--- config.mk ---
export PLATFORM = asap7
export DESIGN_NAME = fetch_pc_unit
export DESIGN_NICKNAME = d
export VERILOG_FILES = /design/src/rtl/fetch_pc_unit_pkg.sv /design/src/rtl/fetch_pc_unit_npc_select.sv /design/src/rtl/fetch_pc_unit.sv
export SDC_FILE = /design/constraint.sdc
export NUM_CORES = 1
export LEC_CHECK = 0
export ABC_AREA = 0
export BUFFER_PORTS_ARGS = -buffer_cell BUFx2_ASAP7_75t_R
export CORE_UTILIZATION = 55
export CORNER = TC
export DETAILED_ROUTE_END_ITERATION = 10
export PLACE_DENSITY = 0.82
export SLEW_MARGIN = 30
export SYNTH_ARGS = -nofsm -noshare
export SYNTH_HDL_FRONTEND = slang
export SYNTH_HIERARCHICAL = 1
export SYNTH_MINIMUM_KEEP_SIZE = 0
export SYNTH_SLANG_ARGS = --single-unit
export TNS_END_PERCENT = 30
--- constraint.sdc ---
# times in ps, capacitances in fF
create_clock -name clk -period 350 [get_ports clk]
set_input_delay 35 -clock clk [delete_from_list [all_inputs] [get_ports clk]]
set_output_delay 35 -clock clk [all_outputs]
set_load 3 [all_outputs]
--- src/rtl/fetch_pc_unit_pkg.sv ---
// Shared definitions for the instruction-fetch PC front end.
package fetch_pc_unit_pkg;

  typedef enum logic [1:0] {
    S_RESET = 2'd0,
    S_RUN   = 2'd1,
    S_STALL = 2'd2
  } state_t;

  localparam logic [31:0] INSTR_BYTES = 32'd4;
  localparam logic [3:0]  COND_BA     = 4'b1000;

endpackage

--- src/rtl/fetch_pc_unit_npc_select.sv ---
// Next PC/nPC priority mux and delay-slot annul flush for the fetch stage.
module fetch_pc_unit_npc_select
  import fetch_pc_unit_pkg::*;
(
  input  logic        le,
  input  logic [31:0] npc_q,
  input  logic        branch_taken,
  input  logic        branch_cond,
  input  logic        branch_always,
  input  logic        branch_annul,
  input  logic [31:0] branch_target,
  input  logic        jc_en,
  input  logic [31:0] jc_target,
  output logic [31:0] pc_next,
  output logic [31:0] npc_next,
  output logic        flush
);

  always_comb begin
    pc_next  = npc_q;
    npc_next = npc_q + INSTR_BYTES;
    if (jc_en) begin
      npc_next = jc_target;
    end else if (branch_cond && branch_taken) begin
      npc_next = branch_target;
    end
    // Annul squashes the delay slot of an untaken branch, or of BA with a=1.
    flush = le & branch_cond & branch_annul & (~branch_taken | branch_always);
  end

endmodule

--- src/rtl/fetch_pc_unit.sv ---
// IF-stage front end: SPARC PC/nPC registers, run/stall FSM and fetch counter.
module fetch_pc_unit
  import fetch_pc_unit_pkg::*;
#(
  parameter logic [31:0] RESET_PC = 32'd0,
  parameter int          CNT_W    = 32
) (
  input  logic             clk,
  input  logic             reset,
  input  logic             LE,
  input  logic             branch_taken,
  input  logic             branch_cond,
  input  logic             branch_always,
  input  logic             branch_annul,
  input  logic [31:0]      branch_target,
  input  logic             jc_en,
  input  logic [31:0]      jc_target,
  output logic [31:0]      PC_out,
  output logic [31:0]      nPC_out,
  output logic             fetch_valid,
  output logic             IF_ID_flush,
  output logic [1:0]       state_out,
  output logic [CNT_W-1:0] fetch_count
);

  state_t           state_q, state_d;
  logic [31:0]      pc_q, pc_d;
  logic [31:0]      npc_q, npc_d;
  logic [CNT_W-1:0] cnt_q, cnt_d;
  logic [31:0]      pc_sel, npc_sel;
  logic             flush_raw;
  logic             advance;

  fetch_pc_unit_npc_select u_npc_select (
    .le            (LE),
    .npc_q         (npc_q),
    .branch_taken  (branch_taken),
    .branch_cond   (branch_cond),
    .branch_always (branch_always),
    .branch_annul  (branch_annul),
    .branch_target (branch_target),
    .jc_en         (jc_en),
    .jc_target     (jc_target),
    .pc_next       (pc_sel),
    .npc_next      (npc_sel),
    .flush         (flush_raw)
  );

  always_comb begin
    state_d = state_q;
    pc_d    = pc_q;
    npc_d   = npc_q;
    cnt_d   = cnt_q;
    // The S_RESET cycle only arms the FSM; the first advance happens in S_RUN.
    advance = LE && (state_q != S_RESET);
    unique case (state_q)
      S_RESET: state_d = S_RUN;
      S_RUN:   if (!LE) state_d = S_STALL;
      S_STALL: if (LE) state_d = S_RUN;
      default: state_d = S_RESET;
    endcase
    if (advance) begin
      pc_d  = pc_sel;
      npc_d = npc_sel;
      cnt_d = cnt_q + CNT_W'(1);
    end
  end

  always_ff @(posedge clk) begin
    if (reset) begin
      state_q <= S_RESET;
      pc_q    <= RESET_PC;
      npc_q   <= RESET_PC + INSTR_BYTES;
      cnt_q   <= '0;
    end else begin
      state_q <= state_d;
      pc_q    <= pc_d;
      npc_q   <= npc_d;
      cnt_q   <= cnt_d;
    end
  end

  assign PC_out      = pc_q;
  assign nPC_out     = npc_q;
  assign state_out   = state_q;
  assign fetch_count = cnt_q;
  assign fetch_valid = ~reset & (state_q == S_RUN);
  assign IF_ID_flush = ~reset & flush_raw;

endmodule

## Word level (Yosys, flattened, before mapping)

Index checks and enable logic that the tools add are counted.

- Bits in latches: 0
- Bits in registers: 98
- Memories kept: 0
- Word-level logic and storage cells: 28
- Memory bits (read-only): 0
- Bits in writable memories: 0

- Bitwise gates (word level): 8
- Shift-type cells: 0
- Multiply operators: 0
- $add $sub $neg: 2
- Reductions and logical operators: 5
- Equal/unequal tests: 4
- Magnitude comparators: 0
- Mux-type cells: 5
- Divide/modulo/power cells: 0

Operators by type and width:

| cell | count |
|---|---|
| two-way mux 32 bit | 2 |
| adder 32 x 1 -> 32 bit, second input constant | 1 |
| adder 32 x 3 -> 32 bit, second input constant | 1 |
| one-hot mux 2 bit (3 select lines) | 1 |
| bitwise AND 1 bit | 5 |
| two-way mux 2 bit | 2 |
| != test 2 bit, second input constant | 2 |
| equality test 2 x 1 -> 1 bit, second input constant | 1 |
| equality test 2 bit, second input constant | 1 |
| logical AND 1 bit | 2 |
| logical NOT 2 bit | 1 |
| NOT 1 bit | 2 |
| AND reduction 2 bit | 1 |
| nonzero test 2 bit | 1 |
| bitwise OR 1 bit | 1 |

## Depth between registers and ports, before layout

Gate-level depths: netlist (run 1).

- Word-level depth: 4
- Gate-level depth with buffers: 8
- Mapped depth without buffers: 7

## Modules after synthesis

The synthesis (run 1) kept the hierarchy.

By module, submodules not included:

| module | cells an instance | area each (µm²) | instances |
|---|---|---|---|
| fetch_pc_unit | 493 | 62.869 | 1 |
| fetch_pc_unit_npc_select | 238 | 24.553 | 1 |

## Worst setup path after synthesis (run 1)

No wires, ideal clock.

- Path type: register to register
- From: register npc_q[12], in the netlist nPC_out[12]
- To: register npc_q[26], in the netlist nPC_out[26]
- Buffers on the path: 0
- Library setup time: 20.1 ps
- Slack: 22.2 ps
- Arrival time: 307.7 ps
- Data required time: 329.9 ps
- Cell stages (with the launch flop): 8
- Cells stage by stage: DFFHQNx1 INVx1 AND4x2 AND5x2 AND5x1 XOR2x1 AO221x2 OA211x2

- Longest elaborated chain between the ends: 3

Ends and longest elaborated chain:

| element | RTL line | RTL |
|---|---|---|
| start, declared | fetch_pc_unit.sv:28 | `logic [31:0] npc_q, npc_d;` |
| start signal, assigned | fetch_pc_unit.sv:73 | `npc_q <= RESET_PC + INSTR_BYTES;` |
| start signal, assigned | fetch_pc_unit.sv:78 | `npc_q <= npc_d;` |
| adder 32 x 3 -> 32 bit | fetch_pc_unit_npc_select.sv:21 | `npc_next = npc_q + INSTR_BYTES;` |
| two-way mux 32 bit | fetch_pc_unit_npc_select.sv:24 | `end else if (branch_cond && branch_taken) begin` |
| two-way mux 32 bit | fetch_pc_unit_npc_select.sv:22 | `if (jc_en) begin` |
| net npc_sel[26] | fetch_pc_unit.sv:30 | `logic [31:0] pc_sel, npc_sel;` |

The timed path passes the listed nets, and every way through them passes these cells.
A chain may end at the register's enable or synchronous reset.

## Worst setup path in the final report (run 1)

- From: register npc_q[9], in the netlist nPC_out[9]
- To: register npc_q[26], in the netlist nPC_out[26]

Same word-level chain as after synthesis.

==> impl_metrics.ini, run 1 <==
[status]
status = completed

[die]
coreArea_um2 = 156
start_util_pct = 56.2
rows = 46
pin_count = 172
die_w_um = 14.6
fp.dieArea_um2 = 213
fp.dieH_um = 14.6

[cts]
clock-sinks = 98
h-tree-depth = 3
cts-resized-gates = 0
cts_buffer_depth = 2
cts_buffers = 9
cts_root_buf = BUFx4
cts_post_setup_buffers_inserted = 0
clk_latency_ps = 68
clkTransAtPathRegs_ps = 30
cts_tree = done

[synthesis]
netlist_area_um2 = 87.4
synth_cells = 731
yosys_register_bits = 98
synthFlopType = DFFHQNx1
synthTopCellsByCount = INVx1 (108), DFFHQNx1 (98), AO21x1 (93)
synth_cell_type_count = 40
yosysMostFrequentCell = INVx1
synth_warnings = 33
synth_top_area_share_pct = 32.7
avgSynthCellArea_um2 = 0.120
synth_area_leaders = DFFHQNx1 (33%), OA211x2 (9.5%), AO21x1 (9.3%)
ys_async_sr_fraction_pct = 0
syn_nets = 803
yosys.area.top_type = DFFHQNx1
seq_area_frac_synth_pct = 32.7

[setup_path]
crit_type = reg -> reg
slowest_stage = DFFHQNx1
crit_required_ps = 404
path_cells = INVx1, AND4x1, AND5x2, AND5x1, XOR2x1, AO221x2, OA211x2
max_stage_delay_ps = 52
worstPathMaxFanout = 9
cp.arrival_ps = 373
critPathCaptureType = flip-flop
start_kind = flip-flop

[grt]
overflow = 0
grt_pass1_vias = 6731
track_usage_pct = 12.0
grt_pass1_wl_mm = 3.30
grt_max_degree = 67

[routing]
vias = 7305
avgRoutedWirePerCell_um = 2.21
wirelength_mm = 2.12
drtPass1Iterations = 4
via_per_inst = 7.63
drt_iter0_drc = 191
postRouteAntennaNets = 0
drc_errors = 0

[sta]
finalHoldViolations = 0
final.period_utilization_pct = 91.2
grt_setup_unrepaired = no
setup_viol = 0
final-max-slew-violation-count = 0
fin_crit_ps = 319
finClkSkew_ps = 5.34
max_freq_ghz = 3.13
slew_headroom_pct = 35.4
worst-slew-pin-transition_ps = 207
final.setup.tns_ps = 0
hold_slack_ps = 13.7

[layout]
drive_above_1_share_pct = 46.8
final_area_um2 = 101
synthToLayoutAreaGrowth_pct = 15.5
nets = 932
fin_util_pct = 64.9
diodes = 0

[min_path]
hold_class = in -> reg

[power_and_ir_drop]
ir_drop_v = 0.00257
leakage_nw = 94.7
total_power_w = 0.000785
powerDensity_nw_per_um2 = 7780

[placement]
routabilityCongestion = 0.575
port-buffer-count = 171
dp.final_hpwl_mm = 1.56
place_area_um2 = 98.8

[run]
maxCapViolations = 0
-- worst max-delay path, delay by kind of cell (launching register included) --
kind,cells,cell delay [ps]
and+or+nand+nor,3,142
AOI/OAI and AO/OA,2,55
DFF,1,52
buffers and inverters,1,34
xor gates and xnor gates,1,23
-- layer usage --
layer,GRT usage [%],vias up,routed length [µm]
M7,0,-,0
M6,0,0,0
M5,4.31,0,102
M4,3.37,108,260
M3,23.8,574,1020
M2,26.9,3876,735
M1,-,2747,-
-- cell families (layout without fill, tap and decap cells) --
logic type	after synthesis	in the layout	share of synthesized area, %
AOI/OAI and AO/OA	218	218	26.1
xor gates and xnor gates	40	40	7.54
adders and majority gates	1	1	0.150
buffers and inverters	187	321	12.3
DFF	98	98	32.7
and+or+nand+nor	187	187	21.2
-- layout make-up --
| class | count | area (µm²) |
|---|---|---|
| repair buffers | 197 | 14.8 |
| clock buffers | 14 | 1.82 |
| clock inverters | 2 | 0.175 |
| fillers | 845 | 54.7 |
| multi-input cells | 446 | 48.1 |
| well taps | 92 | 2.68 |
| flip-flops and latches | 98 | 28.6 |
| inverters | 108 | 4.74 |
-- power by group --
group | switching [W] | internal, W
sequential | 0.00000605 | 0.000356
clock | 0.000113 | 0.000100
combinational | 0.000108 | 0.000101
-- placed cells by master (no fill, tap or decap), types with 4 or more instances in the layout --
master      n
AND2x2     35
AND3x1     34
AND4x1      9
AND4x2      5
AND5x1      8
AO21x1     93
AO221x1     6
AO22x1      4
AOI21x1     7
BUFx2     175
BUFx3      22
BUFx4       9
DFFHQNx1   98
INVx1     107
NAND2x1    15
NOR2x1      5
OA211x2    71
OA21x2     24
OAI21x1     8
OR2x2       9
OR3x1      30
OR4x1      13
OR4x2       4
OR5x1       5
XNOR2x1     8
XNOR2x2    18
XOR2x1      4
XOR2x2     10
-- what timing repair did --
item	in CTS	in global routing
hold buffers	1	1
endpoints found under the hold margin	4	1
setup endpoints to repair	0	0
-- registers in the layout, summed over array words and instances (netlist names) --
| signal | count |
|---|---|
| PC_out | 32 |
| fetch_count | 32 |
| nPC_out | 32 |
| state_out | 2 |
-- final timing paths --
check / to / start / slack, ps / depth (start not counted)
setup / recovery: nPC_out[26] / nPC_out[9] / 31 / 7
hold / removal: nPC_out[13] / jc_target[13] / 14 / 3
setup reg to reg: nPC_out[26] / nPC_out[9] / 31 / 7
hold reg to reg: fetch_count[2] / fetch_count[2] / 71 / 2
-- per-stage QoR --
| step | cells | worst slack [ps] |
|---|---|---|
| finish | 957 | 30.7 |
| global route | 957 | 23.0 |
| CTS | 956 | 33.1 |
| detailed placement | 939 | 33.4 |
| global placement | 939 | 38.2 |
| floorplan | 731 | 22.2 |
Power figures use the tool's default switching activity.
==> run 2, diff against run 1 <==
- ABC_AREA: 0 -> 1
- CORE_UTILIZATION: 55 -> 56
- PLACE_DENSITY: 0.82 -> 0.81
==> run 2 against run 1 <==
  * Die area is 13% higher
  * Non-clock buffer count is 5 lower
  * Clock skew is 0.073 ps higher
  * Routed wire length is 4.8% higher
  * Worst hold slack better by 0.18 ps
  * Cell count is 19% higher
  * Via count is 5.7% higher
  * Global-route usage is 0.79 points lower
  * Total power is 3.5% lower
  * Critical endpoint is now nPC_out[14]
  * Count of clock-buffer cells in the layout stayed put
  * Largest power group unchanged
  * Final area is 15% higher
==> impl_metrics.ini, run 2 <==
[cts]
clk_latency_ps = 66
clock-sinks = 98
cts_buffer_depth = 2
clkTransAtPathRegs_ps = 28
cts_tree = done
cts_buffers = 9
cts_post_setup_buffers_inserted = 0
cts_root_buf = BUFx4
h-tree-depth = 3

[run]
maxCapViolations = 0

[die]
pin_count = 172
rows = 49
fp.dieH_um = 15.6
die_w_um = 15.6
coreArea_um2 = 179
start_util_pct = 57.6
fp.dieArea_um2 = 242

[sta]
final-max-slew-violation-count = 0
finClkSkew_ps = 5.41
fin_crit_ps = 321
final.period_utilization_pct = 91.8
finalHoldViolations = 0
setup_viol = 0
final.setup.tns_ps = 0
finalWorstSetupSlack_ps = 28.9
max_freq_ghz = 3.11
slew_headroom_pct = 54.6
hold_slack_ps = 13.8
worst-slew-pin-transition_ps = 145
grt_setup_unrepaired = no

[layout]
mostFrequentLayoutCells = BUFx2 (176), OA21x2 (150), INVx1 (145), NAND2x1 (105), DFFHQNx1 (98)
diodes = 0
drive_above_1_share_pct = 40.9
num-fill-cells = 1056
nets = 1105
synthToLayoutAreaGrowth_pct = 12.7
final_common_cell = BUFx2
instances_no_fill = 1135

[routing]
drtPass1Iterations = 4
drt_iter0_drc = 68
m3_length_mm = 1.00
via_per_inst = 6.80
vias = 7718
m2Wirelength_um = 872
avgRoutedWirePerCell_um = 1.95
wirelength_mm = 2.22
postRouteAntennaNets = 0
drc_errors = 0
routed-wl-m4_um = 237

[synthesis]
synth_cells = 904
syn_nets = 976
synth_warnings = 33
synthFlopType = DFFHQNx1
avgSynthCellArea_um2 = 0.114
netlist_area_um2 = 103
yosys.area.top_type = DFFHQNx1
yosys_register_bits = 98
synthTopCellsByCount = OA21x2 (150), INVx1 (147), NAND2x1 (105)
ys_async_sr_fraction_pct = 0
yosysMostFrequentCell = OA21x2
seq_area_frac_synth_pct = 27.8
synth_top_area_share_pct = 27.8
synth_area_leaders = DFFHQNx1 (28%), OA21x2 (15%), NAND2x1 (8.9%)
synth_cell_type_count = 32

[power_and_ir_drop]
ir_drop_v = 0.00227
leakage_nw = 97.9
powerDensity_nw_per_um2 = 6540

[setup_path]
cp.arrival_ps = 375
crit_required_ps = 404
reg2regPathDepth = 10
crit_type = reg -> reg
critPathCaptureType = flip-flop
start_kind = flip-flop
worstPathMaxFanout = 7

[grt]
grt_pass1_vias = 7225
grt_pass1_wl_mm = 3.52
overflow = 0
track_usage_pct = 11.2
grt_max_degree = 65

[min_path]
hold_class = in -> reg
whs_path_depth = 3

[status]
status = completed

[placement]
dpl.cell_count = 1118
routabilityCongestion = 0.579
post-place-ws_ps = 30.9
dp.final_hpwl_mm = 1.73
port-buffer-count = 171
-- run 2: what timing repair did --
action,4_1_cts,5_1_grt
hold buffers,2,0
resized for setup,0,0
hold endpoints to repair,2,0
-- run 2: report_power, final --
| part | switching [W] | total (W) | internal, W | leakage [nW] |
|---|---|---|---|---|
| logic | 0.000120 | 0.000213 | 0.0000929 | 74.2 |
| registers | 0.00000598 | 0.000362 | 0.000356 | 21.8 |
| clock network | 0.000110 | 0.000184 | 0.0000739 | 1.85 |
| total | 0.000235 | 0.000758 | 0.000522 | 97.9 |
-- run 2: worst paths after layout --
| path | startpoint | endpoint | slack, ps |
|---|---|---|---|
| worst min register to register | PC_out[25] | PC_out[25] | 66 |
| worst max register to register | nPC_out[5] | nPC_out[14] | 29 |
| worst max-delay path | nPC_out[5] | nPC_out[14] | 29 |
| worst min-delay path | reset | fetch_count[10] | 14 |
-- run 2: metrics by stage --
stage	area [µm²]	util, %	total power (W)
after floorplan	103	-	0.000545
after global placement	114	64.0	0.000587
after detailed placement	114	64.0	0.000588
after CTS	116	64.9	0.000760
after global routing	116	64.9	0.000780
final	116	64.9	0.000758
-- run 2: metal layers --
layer  vias to the layer above  global-route usage (%)  part of all wire, %
M4                         114                    4.09                   11
M5                           0                    4.00                  4.8
M1                        3084                       -                    -
M2                        4069                    26.2                   39
M7                           -                       0                    0
M6                           0                       0                    0
M3                         451                    20.6                   45
-- run 2: final cells by class --
type | count | area (µm²) | share of cell area [%]
tap | 98 | 2.86 | 2.46
inverter | 153 | 6.88 | 5.94
clock inverter | 1 | 0.102 | 0.0880
sequential | 98 | 28.6 | 24.6
multi-input combinational | 579 | 61.4 | 53.0
clock buffer | 14 | 1.46 | 1.26
timing repair buffer | 192 | 14.6 | 12.6
-- run 2: cells by family after synthesis --
| family | synth area share (%) |
|---|---|
| compound gates | 29.4 |
| flops | 27.8 |
| simple gates | 29.9 |
| xor+xnor | 0.468 |
| buf+inv | 12.5 |
-- run 2: worst max-delay path: stages, from the launching register on --
cell and delay [ps]:
DFFHQNx1 54, INVx1 27, NAND2x1 36, NOR2x2 33, NAND2x2 26, NOR2x1 26
XOR2x2 39, NAND2x1 9, AOI21x1 14, OA21x2 21, OA21x2 21
==> run 3, diff against run 2 <==
==> constraint.sdc (replaced) <==
# times in ps, capacitances in fF
create_clock -name clk -period 350 [get_ports clk]
set_input_delay 70 -clock clk [delete_from_list [all_inputs] [get_ports clk]]
set_output_delay 70 -clock clk [all_outputs]
set_load 3 [all_outputs]
==> run 3 against run 2 <==
  * Critical path depth unchanged
  * Clock skew rose by 0.77 ps
  * Setup slack lost 2.5 ps
  * Critical endpoint is now nPC_out[27]
  * Largest cell class unchanged
  * Highest routed layer unchanged
  * Register-to-register slack worse by 2 ps
  * Via count is 0.48% higher
==> impl_metrics.ini, run 3 (synthesis gave the netlist of run 2 again) <==
[status]
status = completed

[die]
coreArea_um2 = 179
start_util_pct = 57.6
fp.dieH_um = 15.6
die_w_um = 15.6
fp.dieArea_um2 = 242
rows = 49
pin_count = 172

[cts]
cts_post_setup_buffers_inserted = 0
clkTransAtPathRegs_ps = 32
cts_tree = done
cts-resized-gates = 0
clock-sinks = 98
cts_buffer_depth = 2
cts_buffers = 9
h-tree-depth = 3
clk_latency_ps = 68
cts_root_buf = BUFx4
postCtsHoldBufs = 0

[setup_path]
r2r_slack_ps = 26
start_kind = flip-flop
worstPathMaxFanout = 7
timing.rr.end = nPC_out[27]
cp.arrival_ps = 378
r2r-start = nPC_out[16]
crit_type = reg -> reg
critPathCaptureType = flip-flop
crit_required_ps = 405
reg2regPathDepth = 10

[sta]
finalWorstSetupSlack_ps = 26.4
setup_viol = 0
worst-slew-pin-transition_ps = 114
slew_headroom_pct = 64.3
final.setup.tns_ps = 0
final-max-slew-violation-count = 0
finClkSkew_ps = 6.19
max_freq_ghz = 3.09
finalHoldViolations = 0
grt_setup_unrepaired = no
fin_crit_ps = 324
final.period_utilization_pct = 92.5

[placement]
dp.final_hpwl_mm = 1.71
routabilityCongestion = 0.580
port-buffer-count = 171
post-place-ws_ps = 33.3

[power_and_ir_drop]
powerDensity_nw_per_um2 = 6910
ir_drop_v = 0.00265
leakage_nw = 98.6

[routing]
drtPass1Iterations = 4
avgRoutedWirePerCell_um = 1.97
m3_length_mm = 1.02
vias = 7755
postRouteAntennaNets = 0
drc_errors = 0
drt_iter0_drc = 189
wirelength_mm = 2.22
via_per_inst = 6.86
routed-wl-m4_um = 259
m2Wirelength_um = 862

[grt]
grt_pass1_vias = 7286
track_usage_pct = 11.2
grt_pass1_wl_mm = 3.52
grt_max_degree = 61
overflow = 0

[layout]
mostFrequentLayoutCells = BUFx2 (171), OA21x2 (150), INVx1 (145), NAND2x1 (105), DFFHQNx1 (98)
synthToLayoutAreaGrowth_pct = 13.2
nets = 1099
drive_above_1_share_pct = 40.6
final_common_cell = BUFx2
diodes = 0

[min_path]
whs_path_depth = 2
hold_class = in -> reg
whs_endpoint = state_out[0]
holdCritStartpoint = LE

[run]
maxCapViolations = 0
run 3: metrics by stage:
stage,std cells,hold slack (ps),cell area [µm²],util [%],total power (W)
after floorplan,904,68.8,103,-,0.000545
after global placement,1114,67.4,114,63.8,0.000586
after detailed placement,1114,67.0,114,63.8,0.000587
after CTS,1130,27.7,116,65.2,0.000807
after global routing,1130,25.0,116,65.2,0.000827
final,1130,30.6,116,65.2,0.000805
run 3: cell type report:
cell class                 instances  area (µm²)
clock buffer                      12        1.76
clock inverter                     4       0.642
fill                             981        62.2
inverter                         153        6.88
multi-input combinational        579        61.4
sequential                        98        28.6
tap                               98        2.86
timing repair buffer             186        14.2
run 3: layer usage:
metal	vias up	share of wire [%]	track usage (%)
M7	-	0	0
M6	0	0	0
M5	0	3.6	3.31
M4	97	12	3.85
M3	492	46	21.4
M2	4093	39	26.2
M1	3073	-	-
run 3: how the worst max path moves through the flow:
stage | start | end | slack, ps | cells past startpoint
2_1_floorplan | nPC_out[2] | nPC_out[14] | 33 | 10
3_3_place_gp | nPC_out[16] | nPC_out[27] | 38 | 10
3_5_place_dp | nPC_out[16] | nPC_out[27] | 33 | 10
4_1_cts | nPC_out[16] | nPC_out[27] | 29 | 10
5_1_grt | nPC_out[16] | nPC_out[27] | 15 | 10
6_report | nPC_out[16] | nPC_out[27] | 26 | 10
run 3: where the power goes:
part,switching (W),leakage (nW),total (W),internal (W)
combinational,0.000120,73.8,0.000212,0.0000920
clock,0.000125,2.96,0.000231,0.000107
sequential,0.00000607,21.8,0.000361,0.000355
total,0.000251,98.6,0.000805,0.000554
run 3: worst max-delay path: stages (launching register included):
cell and delay, ps:
DFFHQNx1 55, INVx1 36, NAND2x1 35, NOR2x1 31, NAND2x1 33, NOR2x1 25, NAND3x1 19, AOI21x1 16
OAI21x1 15, OA21x2 22, OA21x2 21
